==> src/rtl/spi_pkg.sv <==
// Shared types and width helpers for the receive-only SPI master.
package spi_pkg;

  typedef enum logic [1:0] {IDLE, SETUP, SHIFT, GAP} spi_state_t;

  // Bits needed to hold values 0..max_val, never less than one.
  function automatic int cnt_w(input int max_val);
    return (max_val < 1) ? 1 : $clog2(max_val + 1);
  endfunction

endpackage

==> src/rtl/spi_clk_gen.sv <==
// SCLK divider: free-running half-period counter that toggles sclk while run is high.
module spi_clk_gen
  import spi_pkg::*;
#(
  parameter int CLK_DIV = 4,
  parameter bit CPOL    = 1'b0
) (
  input  logic clk,
  input  logic rst,
  input  logic run,
  input  logic clear,
  output logic sclk,
  output logic tick,
  output logic lead_edge,
  output logic trail_edge
);

  localparam int DW = cnt_w(CLK_DIV - 1);
  localparam logic [DW-1:0] DIV_LAST = DW'(CLK_DIV - 1);

  logic [DW-1:0] div_cnt;

  assign tick       = !clear && (div_cnt == DIV_LAST);
  // Leading edge moves sclk away from its idle level, trailing edge returns it.
  assign lead_edge  = tick && run && (sclk == CPOL);
  assign trail_edge = tick && run && (sclk != CPOL);

  always_ff @(posedge clk) begin
    if (rst || clear) begin
      div_cnt <= '0;
      sclk    <= CPOL;
    end else begin
      div_cnt <= tick ? '0 : div_cnt + 1'b1;
      if (tick && run) sclk <= ~sclk;
    end
  end

endmodule

==> src/rtl/spi_rx_master.sv <==
// Receive-only SPI master: clocks FRAME_BITS bits in from miso, MSB first, in any CPOL/CPHA mode.
module spi_rx_master
  import spi_pkg::*;
#(
  parameter int FRAME_BITS   = 40,
  parameter int CLK_DIV      = 4,
  parameter bit CPOL         = 1'b0,
  parameter bit CPHA         = 1'b0,
  parameter int GAP_CYCLES   = 2,
  parameter bit AUTO_RESTART = 1'b1
) (
  input  logic                  clk,
  input  logic                  rst,
  input  logic                  start,
  input  logic                  miso,
  output logic                  sclk,
  output logic                  ss_n,
  output logic [FRAME_BITS-1:0] dout,
  output logic                  dout_valid,
  output logic                  busy
);

  localparam int EW = cnt_w(2 * FRAME_BITS);
  localparam int GW = cnt_w(GAP_CYCLES - 1);
  localparam logic [EW-1:0] LAST_EDGE = EW'(2 * FRAME_BITS);
  localparam logic [GW-1:0] GAP_LAST  = GW'(GAP_CYCLES - 1);

  spi_state_t            state, state_next;
  logic [EW-1:0]         edge_cnt;
  logic [GW-1:0]         gap_cnt;
  logic [FRAME_BITS-1:0] sr;
  logic                  run, clear, tick, lead_edge, trail_edge, sample, frame_done;

  // The divider keeps ticking after the last sclk edge so the trail time matches the lead time.
  assign run    = (state == SETUP) || ((state == SHIFT) && (edge_cnt != LAST_EDGE));
  assign clear  = (state == IDLE) || (state == GAP);
  assign sample = CPHA ? trail_edge : lead_edge;

  spi_clk_gen #(
    .CLK_DIV (CLK_DIV),
    .CPOL    (CPOL)
  ) u_clk_gen (
    .clk        (clk),
    .rst        (rst),
    .run        (run),
    .clear      (clear),
    .sclk       (sclk),
    .tick       (tick),
    .lead_edge  (lead_edge),
    .trail_edge (trail_edge)
  );

  always_ff @(posedge clk) begin
    if (rst) state <= IDLE;
    else     state <= state_next;
  end

  always_comb begin
    state_next = state;
    frame_done = 1'b0;
    unique case (state)
      IDLE:  if (start || AUTO_RESTART) state_next = SETUP;
      SETUP: if (tick) state_next = SHIFT;
      SHIFT: if (tick && (edge_cnt == LAST_EDGE)) begin
               state_next = GAP;
               frame_done = 1'b1;
             end
      GAP:   if (gap_cnt == GAP_LAST) state_next = IDLE;
      default: state_next = IDLE;
    endcase
  end

  // Output registers, loaded from the next state so ss_n/busy line up with the state change.
  always_ff @(posedge clk) begin
    if (rst) begin
      ss_n       <= 1'b1;
      busy       <= 1'b0;
      dout_valid <= 1'b0;
      dout       <= '0;
    end else begin
      ss_n       <= !((state_next == SETUP) || (state_next == SHIFT));
      busy       <= (state_next != IDLE);
      dout_valid <= frame_done;
      if (frame_done) dout <= sr;
    end
  end

  always_ff @(posedge clk) begin
    if (rst || (state == IDLE)) begin
      edge_cnt <= '0;
    end else if (tick && run) begin
      edge_cnt <= edge_cnt + 1'b1;
    end
  end

  always_ff @(posedge clk) begin
    if (rst || (state != GAP)) gap_cnt <= '0;
    else                       gap_cnt <= gap_cnt + 1'b1;
  end

  // Shift register: data only, cleared on every pass through IDLE.
  always_ff @(posedge clk) begin
    if (state == IDLE)  sr <= '0;
    else if (sample)    sr <= FRAME_BITS'({sr, miso});
  end

endmodule

==> config.mk <==
export PLATFORM = ihp-sg13g2
export DESIGN_NAME = spi_rx_master
export DESIGN_NICKNAME = d
export VERILOG_FILES = /design/src/rtl/spi_pkg.sv /design/src/rtl/spi_clk_gen.sv /design/src/rtl/spi_rx_master.sv
export SDC_FILE = /design/constraint.sdc
export NUM_CORES = 1
export LEC_CHECK = 0
export ABC_AREA = 1
export BUFFER_PORTS_ARGS = -buffer_cell sg13g2_buf_4
export CORE_MARGIN = 22
export CORE_UTILIZATION = 55
export CTS_CLUSTER_DIAMETER = 40
export DETAILED_ROUTE_END_ITERATION = 16
export PLACE_DENSITY = 0.77
export SLEW_MARGIN = 10
export SYNTH_ARGS = -nofsm -noshare
export SYNTH_HDL_FRONTEND = slang
export SYNTH_SLANG_ARGS = --single-unit
==> constraint.sdc <==
create_clock -name clk -period 1.36 [get_ports clk]
set_input_delay 0.204 -clock clk [delete_from_list [all_inputs] [get_ports clk]]
set_output_delay 0.204 -clock clk [all_outputs]
set_load 0.01 [all_outputs]
==> ihp-sg13g2_excerpts/config.mk <==
# Excerpt of ihp-sg13g2/config.mk
# A value set with ?= is a default, which the design's own settings replace.
export DONT_USE_CELLS += \
sg13g2_lgcp_1 \
sg13g2_sighold \
sg13g2_slgcp_1 \
sg13g2_dfrbp_2
export IO_PLACER_V ?= Metal2
export IO_PLACER_H ?= Metal3
export MIN_ROUTING_LAYER    ?= Metal2
export MAX_ROUTING_LAYER    ?= Metal5
==> ihp-sg13g2_excerpts/tech.lef <==
# Excerpt of ihp-sg13g2/lef/sg13g2_tech.lef
LAYER Metal2
  TYPE ROUTING ;
  DIRECTION VERTICAL ;
  PITCH 0.48 ;
  WIDTH 0.20 ;
END Metal2
LAYER Metal3
  TYPE ROUTING ;
  DIRECTION HORIZONTAL ;
  PITCH 0.42 ;
  WIDTH 0.20 ;
END Metal3
LAYER Metal4
  TYPE ROUTING ;
  DIRECTION VERTICAL ;
  PITCH 0.48 ;
  WIDTH 0.20 ;
END Metal4
LAYER Metal5
  TYPE ROUTING ;
  DIRECTION HORIZONTAL ;
  PITCH 0.42 ;
  WIDTH 0.20 ;
END Metal5
# Excerpt of ihp-sg13g2/lef/sg13g2_stdcell.lef
SITE CoreSite
  CLASS CORE ;
  SIZE 0.48 BY 3.78 ;
END CoreSite
==> ihp-sg13g2_excerpts/setRC.tcl <==
# Excerpt of ihp-sg13g2/setRC.tcl
# kohm/um and pF/um, for estimates until the routed wires are extracted.
set_layer_rc -layer Metal2 -resistance 2.53519E-03 -capacitance 1.69121E-04
set_layer_rc -layer Metal3 -resistance 1.54329E-03 -capacitance 1.82832E-04
set_layer_rc -layer Metal4 -resistance 6.31424E-04 -capacitance 1.66454E-04
set_layer_rc -layer Metal5 -resistance 6.84051E-04 -capacitance 8.57431E-05
set_wire_rc -signal -resistance 2.07259E-03 -capacitance 1.73072E-04
set_wire_rc -clock -resistance 2.48603E-03 -capacitance 1.44812E-04
==> ihp-sg13g2_excerpts/cells.lib <==
/* Excerpt of the cell library that the flow read, with its values unchanged. It holds, for a
   selection of cell families, the type with the most instances after synthesis (run 1). Some cells
   of the worst setup path after synthesis (run 1) are included. Delay tables are given for some
   arcs of that path, cut to the rows and columns near its slews and loads. The other tables are
   samples, cut to their first index points. Other cells, attributes and tables are omitted. */
/* ihp-sg13g2/lib/sg13g2_stdcell_typ_1p20V_25C.lib */
library (sg13g2_stdcell_typ_1p20V_25C) {
  delay_model : table_lookup;
  capacitive_load_unit (1,pf);
  leakage_power_unit : "1pW";
  time_unit : "1ns";
  voltage_unit : "1V";
  nom_temperature : 25;
  nom_voltage : 1.2;
  operating_conditions (sg13g2_stdcell_typ_1p20V_25C) {
    process : 1;
    temperature : 25;
    voltage : 1.2;
  }
  power_lut_template (POWER_7x7ds1) {
    variable_1 : input_transition_time;
    variable_2 : total_output_net_capacitance;
  }
  lu_table_template (TIMING_DELAY_7x7ds1) {
    variable_1 : input_net_transition;
    variable_2 : total_output_net_capacitance;
  }
  power_lut_template (passive_POWER_7x1ds1) {
    variable_1 : input_transition_time;
  }
  cell (sg13g2_buf_8) {
    area : 23.5872;
    pin (X) {
      direction : "output";
      function : "A";
      timing () {
        related_pin : "A";
        timing_sense : positive_unate;
        timing_type : combinational;
        cell_fall (TIMING_DELAY_7x7ds1) {
          index_1 ("0.0966, 0.174");
          index_2 ("0.001, 0.1872, 0.312");
          values ( \
            "0.100198, 0.166951, 0.202729", \
            "0.124937, 0.193854, 0.229647" \
          );
        }
      }
    }
    pin (A) {
      direction : "input";
      capacitance : 0.00856578;
      rise_capacitance : 0.00870885;
      fall_capacitance : 0.00842272;
    }
  }
  cell (sg13g2_dfrbpq_1) {
    area : 48.9888;
    cell_leakage_power : 510.516;
    pin (Q) {
      direction : "output";
      function : "IQ";
      timing () {
        related_pin : "CLK";
        timing_sense : non_unate;
        timing_type : rising_edge;
        cell_rise (TIMING_DELAY_7x7ds1) {
          index_1 ("0.0186, 0.0966");
          index_2 ("0.001, 0.0234, 0.039");
          values ( \
            "0.156312, 0.221556, 0.264872", \
            "0.193883, 0.259702, 0.303134" \
          );
        }
      }
    }
    pin (CLK) {
      direction : "input";
      capacitance : 0.00276968;
      rise_capacitance : 0.00296935;
      fall_capacitance : 0.00253673;
      internal_power () {
        rise_power (passive_POWER_7x1ds1) {
          index_1 ("0.0186, 0.0966, 0.174");
          values ( \
            "0.0110468, 0.0106605, 0.0106869" \
          );
        }
      }
    }
    pin (D) {
      direction : "input";
      capacitance : 0.00141962;
      rise_capacitance : 0.00140953;
      fall_capacitance : 0.00142972;
    }
    pin (RESET_B) {
      direction : "input";
      capacitance : 0.00508666;
      rise_capacitance : 0.00509659;
      fall_capacitance : 0.00507838;
    }
    ff (IQ,IQN) {
      clear : "RESET_B'";
      clocked_on : "CLK";
      next_state : "D";
    }
  }
  cell (sg13g2_inv_1) {
    area : 5.4432;
    cell_leakage_power : 63.0032;
    pin (Y) {
      direction : "output";
      function : "!(A)";
      internal_power () {
        related_pin : "A";
        rise_power (POWER_7x7ds1) {
          index_1 ("0.0186, 0.0966, 0.174");
          index_2 ("0.001, 0.0234, 0.039");
          values ( \
            "0.00151837, 0.00195253, 0.00194656", \
            "0.00151792, 0.00171085, 0.00178751", \
            "0.0017014, 0.00165515, 0.00170146" \
          );
        }
      }
    }
    pin (A) {
      direction : "input";
      capacitance : 0.00286745;
      rise_capacitance : 0.0029192;
      fall_capacitance : 0.00281571;
    }
  }
  cell (sg13g2_nand2_1) {
    area : 7.2576;
    cell_leakage_power : 81.2456;
    pin (Y) {
      direction : "output";
      function : "!(A*B)";
      timing () {
        related_pin : "B";
        timing_sense : negative_unate;
        timing_type : combinational;
        cell_fall (TIMING_DELAY_7x7ds1) {
          index_1 ("0.0966, 0.174");
          index_2 ("0.001, 0.0234");
          values ( \
            "0.0596944, 0.16506", \
            "0.0739712, 0.196359" \
          );
        }
      }
    }
    pin (A) {
      direction : "input";
      capacitance : 0.00288593;
      rise_capacitance : 0.00292764;
      fall_capacitance : 0.00284422;
    }
    pin (B) {
      direction : "input";
      capacitance : 0.00297812;
      rise_capacitance : 0.00309603;
      fall_capacitance : 0.0028602;
    }
  }
  cell (sg13g2_nand2_2) {
    area : 10.8864;
    pin (Y) {
      direction : "output";
      function : "!(A*B)";
      timing () {
        related_pin : "A";
        timing_sense : negative_unate;
        timing_type : combinational;
        cell_fall (TIMING_DELAY_7x7ds1) {
          index_1 ("0.0186, 0.0966");
          index_2 ("0.001, 0.0468");
          values ( \
            "0.027759, 0.128487", \
            "0.0486642, 0.169885" \
          );
        }
      }
      timing () {
        related_pin : "B";
        timing_sense : negative_unate;
        timing_type : combinational;
        cell_fall (TIMING_DELAY_7x7ds1) {
          index_1 ("0.0186, 0.0966, 0.174");
          index_2 ("0.001, 0.0468");
          values ( \
            "0.0335398, 0.133185", \
            "0.0573555, 0.170153", \
            "0.0707263, 0.201703" \
          );
        }
      }
    }
    pin (A) {
      direction : "input";
      capacitance : 0.00559162;
      rise_capacitance : 0.00568422;
      fall_capacitance : 0.00549903;
    }
    pin (B) {
      direction : "input";
      capacitance : 0.00571313;
      rise_capacitance : 0.00595231;
      fall_capacitance : 0.00547395;
    }
  }
  cell (sg13g2_nor2b_2) {
    area : 12.7008;
    pin (Y) {
      direction : "output";
      function : "!(A+!B_N)";
      timing () {
        related_pin : "B_N";
        timing_sense : positive_unate;
        timing_type : combinational;
        cell_rise (TIMING_DELAY_7x7ds1) {
          index_1 ("0.0186, 0.0966, 0.174");
          index_2 ("0.001, 0.0468, 0.078");
          values ( \
            "0.0785573, 0.213982, 0.30378", \
            "0.116584, 0.252127, 0.34221", \
            "0.14183, 0.278166, 0.368214" \
          );
        }
      }
    }
    pin (A) {
      direction : "input";
      capacitance : 0.00567165;
      rise_capacitance : 0.00582798;
      fall_capacitance : 0.00551533;
    }
    pin (B_N) {
      direction : "input";
      capacitance : 0.00268047;
      rise_capacitance : 0.00272502;
      fall_capacitance : 0.00263592;
    }
  }
  cell (sg13g2_nor3_1) {
    area : 9.072;
    pin (Y) {
      direction : "output";
      function : "!(A+B+C)";
      timing () {
        related_pin : "C";
        timing_sense : negative_unate;
        timing_type : combinational;
        cell_rise (TIMING_DELAY_7x7ds1) {
          index_1 ("0.0186, 0.0966, 0.174");
          index_2 ("0.001, 0.0234, 0.039");
          values ( \
            "0.05497, 0.255903, 0.392517", \
            "0.079928, 0.28532, 0.42247", \
            "0.0963977, 0.315647, 0.452484" \
          );
        }
      }
    }
    pin (A) {
      direction : "input";
      capacitance : 0.00301098;
      rise_capacitance : 0.00297013;
      fall_capacitance : 0.00305182;
    }
    pin (B) {
      direction : "input";
      capacitance : 0.00302226;
      rise_capacitance : 0.00301265;
      fall_capacitance : 0.00303188;
    }
    pin (C) {
      direction : "input";
      capacitance : 0.00289876;
      rise_capacitance : 0.00297618;
      fall_capacitance : 0.00282134;
    }
  }
}
-- Use of the excerpt's cells after synthesis (run 1)
- instances and area (library cell ; number ; area (sq um)):
    dfrbpq_1 ; 96 ; 4702.9
    inv_1 ; 91 ; 495.3
    nand2_1 ; 62 ; 450.0
    nand2_2 ; 42 ; 457.2
    nor2b_2 ; 39 ; 495.3
    nor3_1 ; 6 ; 54.4
    buf_8 ; 5 ; 117.9
    types not in the excerpt (15) ; 179 ; 1634.7
    total ; 520 ; 8407.9

-- Slew, load and delay along the worst setup path after synthesis (run 1)
No wires, ideal clock.
- path type: reg2reg
- launch clock arrival: 0.0000 ns
- arcs (library cell ; pins ; edge in and out ; input slew (ns) ; fanout ; output load (pF) ; cell delay (ns)):
    dfrbpq_1 ; CLK -> Q ; rise -> rise ; 0.0000 ; 3 ; 0.0120 ; 0.1792
    nand2_2 ; B -> Y ; rise -> fall ; 0.0592 ; 2 ; 0.0056 ; 0.0567
    nor3_1 ; C -> Y ; fall -> rise ; 0.0346 ; 2 ; 0.0060 ; 0.1052
    nand2_1 ; B -> Y ; rise -> fall ; 0.1157 ; 1 ; 0.0055 ; 0.0852
    nand2_2 ; A -> Y ; fall -> rise ; 0.0538 ; 4 ; 0.0200 ; 0.0608
    nand2_2 ; A -> Y ; rise -> fall ; 0.0704 ; 5 ; 0.0366 ; 0.1305
    buf_8 ; A -> X ; fall -> fall ; 0.1222 ; 10 ; 0.0550 ; 0.1279
    nand2_2 ; A -> Y ; fall -> rise ; 0.0392 ; 1 ; 0.0027 ; 0.0281
    nor2b_2 ; B_N -> Y ; rise -> rise ; 0.0223 ; 1 ; 0.0014 ; 0.0816
- arrival: 0.8552 ns
- data required time: 1.2405 ns
- slack: 0.3853 ns

==> flow_results.org, run 1 <==
** Setup path
- Critical path startpoint category :: register
- Gate family responsible for the most delay along the worst path :: simple AND/OR/NAND/NOR gates
- STA classifies the critical path endpoint as a register.
- Following the worst setup path forward leads to its endpoint at sr[17]$_SDFFE_PP0P_.
- Along the worst path, the maximum fanout reaches 8.
- On the critical path, the stage with the largest delay is an instance of dfrbpq_1.
- The largest single stage delay on the critical path is 210 ps.
- Crit path required time :: 1570 ps
- Critical path depth :: 9
- In this run the register-to-register setup slack is 130 ps.
- Most numerous cell on the critical path :: nand2_2
- In this run the worst setup path begins at u_clk_gen.div_cnt[0]$_SDFF_PP0_.
- Together, buffers and inverters on the worst path number 3.
- Ordered cell list for the critical path :: nand2_2 -> inv_1 -> nand3_1 -> nand2_2 -> nand2_2 -> buf_2 -> buf_2 -> nand2_2 -> nor2b_2
- Worst setup path class :: register to register
- Arrival time at the worst endpoint :: 1440 ps
- FF-to-FF Start :: u_clk_gen.div_cnt[0]$_SDFF_PP0_
- Counting cells, the worst reg-to-reg path comes to 9.
- Reg2reg end :: sr[17]$_SDFFE_PP0P_

** Global routing
- Entering global routing, the biggest net connects 17 pins.
- Total overflow reported by the global router :: 0
- The number of antenna violations at the first check in global routing came to 0.
- Vias in the first global route :: 3,571
- Global-route wire length before repair :: 21,100 µm
- Across every metal layer, demand over resource in global routing totals 6.36%.

** Synth
- Counting distinct cell types in the post-synthesis netlist gives 22.
- For this run, the number of Yosys warnings is 1.
- Counting instances in the post-synthesis netlist gives the leading cell types as 96 x dfrbpq_1, 91 x inv_1, 62 x nand2_1, 48 x a21oi_1, 43 x nand3_1.
- A synthesized cell averages 16.2 µm².
- Counting flops and latches in the post-synthesis netlist gives 96.
- Leading cell types by total area after synthesis :: dfrbpq_1 56%, inv_1 5.9%, nor2b_2 5.9%
- Summed over all instances, the cell type with the most area after synthesis is dfrbpq_1.
- In the post-synthesis netlist, the cell with the most instances is dfrbpq_1.
- Sequential cells were found to cover 55.9% of the synthesized design area.
- The most used flip-flop cell after synthesis is dfrbpq_1.
- Gate count of the mapped netlist :: 520
- In this run the biggest area consumer among cell types represents 55.9% of the synthesized area.
- Combined area of all synthesized cells :: 8410 µm²

** Die
- During I/O placement, the number of pins put on the boundary was 48.
- Die H :: 168 µm
- Core area :: 14,900 µm²
- DIE AREA :: 28,100 µm²
- Tap Cells :: 0
- For this configuration, the core starts out at a cell density of 56.3%.
- FP Rows :: 32
- X dimension of the die :: 168 µm

** Timing
- Worst hold slack :: 176 ps
- Max-fanout violation count :: 1
- The number of max-slew violations in the final report came to 0.
- Time the final worst path needs with I/O delays and setup :: 1230 ps
- For this run, the top clock speed supported by timing is 813 MHz.
- After routing, the total negative slack on setup checks comes to 0 ps.
- Worst slew slack as a fraction of its limit :: 88.6%
- Number of hold-slack violations in the final timing report :: 0
- Dividing the final minimum period by the clock period gives 90.4%.
- Setup repair after global routing left no endpoint under its margin.
- Worst clock skew :: 3.56 ps
- At the pin with the least slew margin, the transition time is 285 ps.
- Setup violations remaining at the end of the flow were counted as 0.

** Drt
- The first routing iteration left 181 violations.
- Remaining design rule violation count :: 0
- Wire length per cell after detailed routing :: 18.0 µm
- Mean number of vias per cell :: 4.93
- WL final :: 12,700 µm
- Total via count after detailed routing :: 3,482
- Number of detailed-route iterations in the first pass :: 4
- In this run the remaining antenna-violating nets after routing total 0.

** Outcome
- The flow ran to the end, but the final reports show violations.
- Violated checks :: max-fanout violations

** Worst hold path
- In this run the worst hold path is classified as primary input to register.

** Placement
- Counting tap cells, the placed design contains a total of 683 instances.
- The count of buffers added on input and output ports is 46.
- The wire-length estimate of the detail-placed layout is 9880 µm.
- Routability-driven placement finished with a final weighted congestion of 0.504.

** CTS
- Clock root cell :: buf_4
- CTS tree :: done
- After clock tree synthesis, the clock-pin slew on the worst setup and hold paths is 30 ps.
- Cts repair resizes :: 0
- Insertion delay of the later-clocked pin in the worst-skew pair :: 330 ps
- CTS Buffer Depth :: 2
- # H-tree levels :: 4
- Inserted Clock Buffers :: 17
- Counting every sink on the clock net gives 96.

** Final layout
- Cells fill 68.8% of the core in the end.
- Synthesis-to-layout area growth :: 22.2%
- For this run, the number of standard cells in the final layout without fillers is 706.
- Of the cells placed in the final design, the portion with a size suffix greater than 1 is 22.7%.
- Antenna Cells :: 0
- Final net count :: 712

** Power
- Power density of the placed cells :: 539 nW/µm²
- The share of total power dissipated in sequential elements is 69.3%.
- The analysis attributes to net switching a power of 0.765 mW.
- Net switching share of the total power :: 13.8%
- Cell internal power was estimated by the tool at 4.77 mW.
- Clock network fraction of total power :: 27.8%
- Across the VDD grid, the largest voltage drop is 16.6 mV.
- Combinational cells account for 2.9% of the total power.
- Pleak :: 352 nW

** Run
- Max-cap violations in this run came to 0.
==> cells by family (layout without fill, tap and decap cells) <==
| family | after synthesis | count (layout) | share of synthesized area [%] |
|---|---|---|---|
| DFF | 96 | 96 | 55.9 |
| buffers and inverters | 124 | 215 | 10.4 |
| and+or+nand+nor | 206 | 206 | 23.2 |
| other | 1 | 96 | 0.0863 |
| AOI/OAI and AO/OA | 90 | 90 | 9.80 |
| xor gates and xnor gates | 3 | 3 | 0.518 |
==> per-layer routing <==
metal | vias up | wire (µm) | GRT usage [%]
Metal1 | 1963 | - | -
Metal2 | 1480 | 7230 | 16.7
Metal3 | 39 | 5260 | 9.60
Metal4 | 0 | 254 | 0
Metal5 | - | 0 | 0
==> worst min-delay path by stage <==
stage,depth (start not counted),startpoint,endpoint
5_1_grt,5,miso,sr[0]$_SDFFE_PP0P_
2_1_floorplan,1,rst,busy$_SDFF_PP0_
4_1_cts,2,rst,state[0]$_SDFF_PP0_
6_report,5,miso,sr[0]$_SDFFE_PP0P_
3_5_place_dp,1,u_clk_gen.div_cnt[0]$_SDFF_PP0_,u_clk_gen.div_cnt[0]$_SDFF_PP0_
3_3_place_gp,1,u_clk_gen.div_cnt[0]$_SDFF_PP0_,u_clk_gen.div_cnt[0]$_SDFF_PP0_
==> area by class of cell <==
class,count,area (µm²)
Inverter,93,510
Tie cell,96,697
Clock buffer,17,392
Timing Repair Buffer,105,1150
Multi-Input combinational cell,299,2820
Sequential cell,96,4700
Fill cell,740,4650
==> layout by cell type, fill, tap and decap left out, types with 2 or more instances in the layout <==
| cell | n |
|---|---|
| dfrbpq_1 | 96 |
| tiehi | 96 |
| inv_1 | 91 |
| nand2_1 | 62 |
| a21oi_1 | 48 |
| buf_4 | 48 |
| buf_1 | 44 |
| nand3_1 | 43 |
| nand2_2 | 42 |
| o21ai_1 | 40 |
| nor2b_2 | 39 |
| buf_8 | 17 |
| buf_2 | 12 |
| nor2_1 | 11 |
| nor3_1 | 6 |
| inv_2 | 2 |
| xnor2_1 | 2 |
| nand2b_1 | 2 |
==> sequential cells by signal, summed over array words and instances, names as in the netlist <==
name / flops
edge_cnt: 7
u_clk_gen.div_cnt: 2
u_clk_gen.sclk: 1
busy: 1
sr: 40
state: 2
ss_n: 1
dout: 40
gap_cnt: 1
dout_valid: 1
==> tightest hold or removal path, cell delays in order <==
cell     delay, ps
buf_4           60
inv_1           40
nand3_1         90
nand2_1         60
nor2b_2         30
==> timing repair <==
action	in CTS	in global routing
setup buffers	0	5
hold buffers	0	1
endpoints found under the hold margin	0	1
setup endpoints to repair	0	4
==> power groups by stage <==
stage               Sequential (mW)  Combinational (mW)  Clock [mW]
finish                         3.84               0.163        1.54
global route                   3.84               0.186        1.67
CTS                            3.84               0.156        1.59
detailed placement             3.88               0.156           0
global placement               3.88               0.153           0
floorplan                      3.88               0.118           0
==> per-stage QoR <==
step / cell area (µm²) / setup slack [ps] / power, mW
2_1_floorplan: 9100 / 385 / 4.00
3_3_place_gp: 9830 / 137 / 4.03
3_5_place_dp: 9830 / 110 / 4.04
4_1_cts: 10200 / 95.7 / 5.58
5_1_grt: 10300 / 13.3 / 5.69
6_report: 10300 / 130 / 5.54
No activity file was read; power rests on OpenSTA's default activity.
==> run 2: changes to the inputs <==
--- a/config.mk
+++ b/config.mk
@@ -7,11 +7,13 @@
 export LEC_CHECK = 0
 export ABC_AREA = 1
 export BUFFER_PORTS_ARGS = -buffer_cell sg13g2_buf_4
+export CELL_PAD_IN_SITES_DETAIL_PLACEMENT = 0
+export CELL_PAD_IN_SITES_GLOBAL_PLACEMENT = 1
 export CORE_MARGIN = 22
-export CORE_UTILIZATION = 55
+export CORE_UTILIZATION = 47
 export CTS_CLUSTER_DIAMETER = 40
 export DETAILED_ROUTE_END_ITERATION = 16
-export PLACE_DENSITY = 0.77
+export PLACE_DENSITY_LB_ADDON = 0.1
 export SLEW_MARGIN = 10
 export SYNTH_ARGS = -nofsm -noshare
 export SYNTH_HDL_FRONTEND = slang
==> run 2 against run 1 <==
The flow still finishes with violations (max-fanout violations). Clock skew rose by 1.9 ps. Die area rose by 12%. Cell count rose by 0.42%. Total power rose by 0.45%. Core utilization fell by 10 points. Register-to-register slack improved by 30 ps. Final area rose by 0.81%. Setup slack improved by 34 ps. Sequential share of layout area fell by 0.37 points. Fmax rose by 2.8%. Global-route usage fell by 0.52 points. Largest cell class unchanged. Highest routed layer unchanged.
==> flow_results.org, run 2 (synthesis gave the netlist of run 1 again) <==
** CTS
- Clock transition time at the flip-flop clock pins of the worst setup and hold paths :: 30 ps (about the same)
- The master cell of the clock root buffer is buf_4 (unchanged).
- The maximum root-to-sink buffer count was 2 (unchanged).
- The clock latency reported for the late side of the worst-skew pair was 340 ps (was 330 ps).
- # H-tree levels :: 4 (unchanged)
- The number of clock buffers inserted by TritonCTS is 17 (unchanged).
- The number of buffers inserted to repair setup after CTS was 0 (unchanged).
- CTS tree :: done (unchanged)
- Number of clock sinks :: 96 (unchanged)

** Timing
- The max-fanout violation count came to 1 (unchanged).
- The number of max-slew violations in the final report is 0 (unchanged).
- The worst setup skew after layout is 5.47 ps (was 3.56 ps).
- The post-layout minimum cycle time was 1200 ps (was 1230 ps).
- The final number of hold-violating endpoints was 0 (unchanged).
- Worst slew slack as a fraction of its limit :: 88.6% (about the same)
- Max Clock Freq :: 836 MHz (was 813 MHz)
- Final setup vio count :: 0 (unchanged)
- Unrepaired setup endpoints after global routing :: no (unchanged)
- The pin slew with the least headroom to its limit was 285 ps (about the same).
- The final total negative setup slack came to 0 ps (unchanged).
- The final cycle utilization of the critical path came to 87.9% (was 90.4%).

** Global routing
- The maximum number of pins on one net before global-route repair was 17 (unchanged).
- Total overflow reported by the global router :: 0 (unchanged)
- The via count of the first global-routing pass is 3,710 (was 3,571).
- The number of antenna violations at the first check in global routing is 0 (unchanged).
- The global-route wire length before repair is 21,200 µm (was 21,100 µm).
- Overall Global Routing Usage :: 5.84% (was 6.36%)

** Setup path
- The required time at the worst-slack endpoint came to 1570 ps (about the same).
- Ordered cell list for the critical path :: nand2_1 -> nor2_1 -> nand2_1 -> nand2_1 -> nand2_2 -> buf_2 -> buf_1 -> nand3_1 -> nand2_1 -> nor2b_2 (was nand2_2 -> inv_1 -> nand3_1 -> nand2_2 -> nand2_2 -> buf_2 -> buf_2 -> nand2_2 -> nor2b_2)
- Most numerous cell on the critical path :: nand2_1 (was nand2_2)
- The slowest cell on the critical path is dfrbpq_1 (unchanged).
- Count of buffer and inverter cells on the critical path :: 2 (was 3)
- The kind of end point of the critical path was a register (unchanged).
- The biggest cell delay along the critical path is 230 ps (was 210 ps).
- The kind of cell adding the most delay to the critical path was simple AND/OR/NAND/NOR gates (unchanged).
- The critical path arrival was 1410 ps (was 1440 ps).
- Highest fanout seen on the critical path :: 8 (unchanged)
- Critical path startpoint category :: register (unchanged)
- The class of the most critical setup path is register to register (unchanged).

** Final layout
- Proportion of layout cells with a drive suffix above 1 :: 22.7% (about the same)
- Synthesis-to-layout area growth :: 23.2% (was 22.2%)
- Largest regs: dout x40, sr x40, edge_cnt x7 (unchanged).
- Leading cell types in the layout, fill and taps excluded: 96 x dfrbpq_1, 96 x tiehi, 91 x inv_1 (unchanged).
- The post-layout instance area is 10,400 µm² (was 10,300 µm²).
- Final net count :: 715 (was 712)
- Antenna Cells :: 0 (unchanged)

** Run
- The count of maximum capacitance violations is 0 (unchanged).

** Power
- Pleak :: 505 nW (was 352 nW)
- The total power density per cell area came to 537 nW/µm² (was 539 nW/µm²).
- Switching power of the nets :: 0.787 mW (was 0.765 mW)
- The power share of the combinational group is 3.0% (was 2.9%).
- The internal power contribution is 4.78 mW (was 4.77 mW).
- The portion of total power attributed to the clock network is 28.0% (was 27.8%).
- The maximum ir drop on the vdd rail is 10.7 mV (was 16.6 mV).
- Net switching share of the total power :: 14.1% (was 13.8%)
- Sequential power share :: 69.0% (was 69.3%)

** Drt
- The DRC violation count after routing was 0 (unchanged).
- The routed wirelength normalized by instance count was 18.1 µm (was 18.0 µm).
- The via density per instance was 4.87 (was 4.93).
- The vias after detailed routing is 3,452 (was 3,482).
- The number of antenna-violating nets in the routed design came to 0 (unchanged).
- Number of design-rule violations left by the first detailed-router iteration :: 110 (was 181)
- The iteration count of the initial detailed-routing pass came to 4 (unchanged).
- The final routed wirelength across all metal layers is 12,900 µm (was 12,700 µm).

** Die
- The floorplan die width is 178 µm (was 168 µm).
- FP Rows :: 35 (was 32)
- DIE AREA :: 31,600 µm² (was 28,100 µm²)
- The number of tap instances came to 0 (unchanged).
- The starting density of the core is 47.6% (was 56.3%).
- The area of the core was 17,700 µm² (was 14,900 µm²).
- The I/O pin total came to 48 (unchanged).
- The chip height is 178 µm (was 168 µm).

** Placement
- Detailed Place HPWL :: 10,000 µm (was 9880 µm)
- The count of buffers from port buffering was 46 (unchanged).
- Last weighted congestion value of the routability-driven placer :: 0.484 (was 0.504)
- The instance area after placement came to 9950 µm² (was 9830 µm²).

** Outcome
- Violated checks :: max-fanout violations (unchanged)
- Outcome :: complete, but fails checks (unchanged)

** Worst hold path
- Worst min path class :: primary input to register (unchanged)
## run 2: metal layers
layer | track usage (%) | vias to the layer above | wire length (µm)
Metal4 | 0 | 0 | 96
Metal2 | 15.0 | 1445 | 7340
Metal1 | - | 1972 | -
Metal5 | 0 | - | 0
Metal3 | 9.10 | 35 | 5440
## run 2: stage by stage
stage	setup slack [ps]	hold slack (ps)	total power [mW]	utilization, %	cells
6_report	164	149	5.56	58.7	709
5_1_grt	3.59	142	5.74	58.7	709
4_1_cts	126	133	5.62	58.7	709
3_5_place_dp	141	277	4.04	56.3	691
3_3_place_gp	182	271	4.04	56.3	690
2_1_floorplan	385	257	4.00	-	615
## run 2: worst min-delay path, stage by stage
cell     delay (ps)
buf_4            60
inv_1            30
nand3_1          70
nand2_1          60
nor2b_2          30
## run 2: power groups by stage
stage / clock [mW] / combinational (mW) / sequential [mW]
after global routing: 1.71 / 0.192 / 3.83
after floorplan: 0 / 0.118 / 3.88
after detailed placement: 0 / 0.162 / 3.88
after CTS: 1.62 / 0.164 / 3.84
after global placement: 0 / 0.160 / 3.88
final: 1.56 / 0.167 / 3.84
## run 2: what timing repair did
item                                    4_1_cts  5_1_grt
endpoints found under the setup margin        0        1
hold endpoints to repair                      2        0
gates resized for setup                       0        1
hold buffers                                  1        0
## run 2: worst paths after layout
path	start	endpoint	slack (ps)	cells after the start
max	edge_cnt[4]$_SDFFE_PP0P_	sr[5]$_SDFFE_PP0P_	160	10
min	miso	sr[0]$_SDFFE_PP0P_	150	5
max reg2reg	edge_cnt[4]$_SDFFE_PP0P_	sr[5]$_SDFFE_PP0P_	160	10
min reg2reg	u_clk_gen.div_cnt[0]$_SDFF_PP0_	u_clk_gen.div_cnt[0]$_SDFF_PP0_	290	1
## run 2: area by class of cell
cell class	count	area, µm²
timing repair buffer	108	1230
clock buffer	17	392
multi-input combinational	299	2820
fill	1013	7300
tie	96	697
sequential	96	4700
inverter	93	510
==> run 3: changes to the inputs <==
--- a/config.mk
+++ b/config.mk
@@ -6,15 +6,17 @@
 export NUM_CORES = 1
 export LEC_CHECK = 0
 export ABC_AREA = 1
-export BUFFER_PORTS_ARGS = -buffer_cell sg13g2_buf_4
+export BUFFER_PORTS_ARGS = -buffer_cell sg13g2_buf_2
 export CELL_PAD_IN_SITES_DETAIL_PLACEMENT = 0
 export CELL_PAD_IN_SITES_GLOBAL_PLACEMENT = 1
 export CORE_MARGIN = 22
-export CORE_UTILIZATION = 47
+export CORE_UTILIZATION = 46
 export CTS_CLUSTER_DIAMETER = 40
 export DETAILED_ROUTE_END_ITERATION = 16
 export PLACE_DENSITY_LB_ADDON = 0.1
+export SKIP_LAST_GASP = 1
 export SLEW_MARGIN = 10
 export SYNTH_ARGS = -nofsm -noshare
 export SYNTH_HDL_FRONTEND = slang
+export SYNTH_HIERARCHICAL = 1
 export SYNTH_SLANG_ARGS = --single-unit
==> run 3 against run 2 <==
Final area shrank 10%. Register-to-register slack lost 90 ps. The run still ends with max-fanout violations unresolved. Count of clock-buffer cells in the layout is the same. Largest power group unchanged. Clock power is essentially flat. Critical endpoint is now sr[33]$_SDFFE_PP0P_. Critical path depth grew 2.
==> flow_results.org, run 3 <==
** Final layout
- Number of filler cells placed in the layout :: 906 (was 1,013)
- The synthesis-to-finish area growth is 23.5% (was 23.2%).
- Combined area of the multi-input logic cells :: 2340 µm² (was 2820 µm²)
- Leading cell types in the layout, fill and taps excluded: 99 x nand2_1, 96 x tiehi, 94 x dfrbpq_1 (was 96 x dfrbpq_1, 96 x tiehi, 91 x inv_1).
- Antenna Cells :: 0 (unchanged)
- The count of nets after finishing is 621 (was 715).
- The total area of sequential cells came to 4710 µm² (was 4700 µm²).
- Proportion of layout cells with a drive suffix above 1 :: 17.4% (was 22.7%)
- Most common cell after layout, fill and taps aside :: nand2_1
- The post-layout instance area is 9280 µm² (was 10,400 µm²).
- Largest regs: dout x40, sr x40, edge_cnt x7 (unchanged).

** Timing
- Max-fanout violation count :: 1 (unchanged)
- Max Clock Freq :: 775 MHz (was 836 MHz)
- Worst hold slack :: 73.0 ps (was 149 ps)
- The final number of hold-violating endpoints was 0 (unchanged).
- The final worst slack came to 69.2 ps (was 164 ps).
- Time the final worst path needs with I/O delays and setup :: 1290 ps (was 1200 ps)
- The number of max-slew violations in the final report is 0 (unchanged).
- Portion of the clock cycle consumed by the worst path in the final layout :: 94.9% (was 87.9%)
- The headroom to the max-slew limit came to 92.4% (was 88.6%).
- Worst clock skew :: 2.80 ps (was 5.47 ps)
- Worst-margin pin slew :: 191 ps (was 285 ps)
- Final setup vio count :: 0 (unchanged)

** Setup path
- The critical path arrival was 1500 ps (was 1410 ps).
- Highest fanout seen on the critical path :: 8 (unchanged)
- The required time at the worst-slack endpoint came to 1570 ps (about the same).
- Type of element capturing the critical path :: register (unchanged)
- The class of the most critical setup path was register to register (unchanged).
- The category of the worst setup path launch point is a register (unchanged).

** Outcome
- Outcome: complete, but fails checks (unchanged).
- Violated checks: max-fanout violations (unchanged).

** Power
- The total power density per cell area is 591 nW/µm² (was 537 nW/µm²).
- The portion of total power attributed to the clock network is 28.2% (was 28.0%).
- Switching power of the nets :: 0.743 mW (was 0.787 mW)
- The power share of the combinational group is 1.8% (was 3.0%).
- Pleak :: 450 nW (was 505 nW)
- Internal Power :: 4.74 mW (was 4.78 mW)
- The portion of total power attributed to sequential cells is 69.9% (was 69.0%).
- The switching fraction of total power is 13.6% (was 14.1%).
- The maximum ir drop on the vdd rail is 13.0 mV (was 10.7 mV).

** Drt
- The via density per instance is 5.06 (was 4.87).
- WL final :: 11,800 µm (was 12,900 µm)
- Routed Metal3 length :: 5110 µm (was 5440 µm)
- The number of DRC violations after detailed-routing iteration 0 came to 110 (unchanged).
- Wire length per cell after detailed routing :: 19.2 µm (was 18.1 µm)
- The vias after detailed routing is 3,110 (was 3,452).
- Number of detailed-route iterations in the first pass :: 4 (unchanged)
- The routed length on Metal2 is 6660 µm (was 7340 µm).
- The DRC violation count after routing came to 0 (unchanged).
- The number of antenna-violating nets in the routed design was 0 (unchanged).
- Highest signal layer in the routed design :: Metal4 (unchanged)
- The amount of wire on Metal4 after detailed routing came to 25 µm (was 96 µm).

** Die
- Top-level I/O count :: 48 (unchanged)
- The number of tap instances was 0 (unchanged).
- DIE AREA :: 29,500 µm² (was 31,600 µm²)
- Die H :: 172 µm (was 178 µm)
- The starting density of the core is 47.2% (was 47.6%).
- The area of the core came to 15,900 µm² (was 17,700 µm²).
- The number of standard-cell rows in the floorplan is 33 (was 35).
- The floorplan die width is 172 µm (was 178 µm).

** Global routing
- Global-route wire length before repair :: 19,100 µm (was 21,200 µm)
- The global-route congestion overflow total was 0 (unchanged).
- Overall Global Routing Usage :: 5.71% (was 5.84%)
- Number of antenna violations at the first check in global routing :: 0 (unchanged)
- The maximum number of pins on one net before global-route repair is 17 (unchanged).
- Vias in the first global route :: 3,213 (was 3,710)

** CTS
- The sink count of the clock tree is 96 (unchanged).
- The maximum root-to-sink buffer count is 2 (unchanged).
- Clock transition time at the flip-flop clock pins of the worst setup and hold paths :: 30 ps (about the same)
- The clock latency reported for the late side of the worst-skew pair is 330 ps (was 340 ps).
- The quantity of hold-fixing buffers added after cts was 0 (was 1).
- The CTS tree was done (unchanged).
- The number of clock buffers inserted by TritonCTS came to 17 (unchanged).
- The master cell of the clock root buffer is buf_4 (unchanged).
- # H-tree levels :: 4 (unchanged)

** Synth
- The post-synthesis instance total was 435 (was 520).
- Mean area per synthesized cell :: 17.3 µm² (was 16.2 µm²)
- The cell area after synthesis came to 7520 µm² (was 8410 µm²).
- The count of warnings emitted by yosys is 4 (was 1).

** Placement
- The instance area after placement is 8810 µm² (was 9950 µm²).
- The placer's final routability congestion estimate came to 0.485 (was 0.484).
- The count of buffers from port buffering is 46 (unchanged).
- Detailed Place HPWL :: 9070 µm (was 10,000 µm)
- Post-Place Setup Slack :: -43.2 ps (was 141 ps)

** Worst hold path
- Worst min path class :: primary input to register (unchanged)

** Run
- Number of maximum-capacitance violations :: 0 (unchanged)
==> run 3: metal layers <==
metal / vias to the layer above / track usage (%)
Metal1: 1761 / -
Metal2: 1339 / 14.5
Metal3: 10 / 8.98
Metal4: 0 / 0
Metal5: - / 0
==> run 3: power by group through the flow <==
stage,clock network (mW),registers (mW),logic [mW]
4_1_cts,1.59,3.83,0.0942
6_report,1.55,3.83,0.101
2_1_floorplan,0,3.87,0.0699
3_5_place_dp,0,3.87,0.0937
5_1_grt,1.69,3.83,0.117
3_3_place_gp,0,3.87,0.0927
==> run 3: worst paths after layout <==
kind / cells past startpoint / slack, ps / from / to
setup reg to reg: 12 / 70 / state[0]$_SDFF_PP0_ / sr[33]$_SDFFE_PP0P_
setup / recovery: 12 / 70 / state[0]$_SDFF_PP0_ / sr[33]$_SDFFE_PP0P_
hold / removal: 3 / 70 / miso / sr[0]$_SDFFE_PP0P_
hold reg to reg: 1 / 280 / u_clk_gen/div_cnt[0]$_SDFF_PP0_ / u_clk_gen/div_cnt[0]$_SDFF_PP0_
==> run 3: area by class of cell <==
class	count	share of cell area (%)
Multi-Input combinational cell	274	25.2
Tie cell	96	7.51
Timing Repair Buffer	95	9.99
Sequential cell	96	50.7
Clock buffer	17	4.22
Inverter	37	2.33
==> run 3: worst max-delay path, stage by stage (launching register included) <==
cell,delay (ps)
dfrbpq_2,210
nor2_2,50
inv_4,30
nand2_2,70
buf_1,100
nor2_2,90
nand2_2,90
nor2_2,80
buf_2,110
buf_8,80
buf_2,110
o21ai_1,80
a21oi_1,70
==> run 3: timing repair <==
action                                  CTS  global route
pin swaps                                 0             4
setup buffers                             0             4
resized for setup                         4             6
endpoints found under the setup margin   30            79
==> run 3: through the flow <==
| step | power, mW | cells | utilization, % | setup TNS [ps] |
|---|---|---|---|---|
| 2_1_floorplan | 3.94 | 529 | - | 0 |
| 3_3_place_gp | 3.96 | 594 | 55.3 | -0.931 |
| 3_5_place_dp | 3.97 | 594 | 55.3 | -449 |
| 4_1_cts | 5.52 | 611 | 57.8 | 0 |
| 5_1_grt | 5.63 | 615 | 58.3 | -152 |
| 6_report | 5.48 | 615 | 58.3 | 0 |
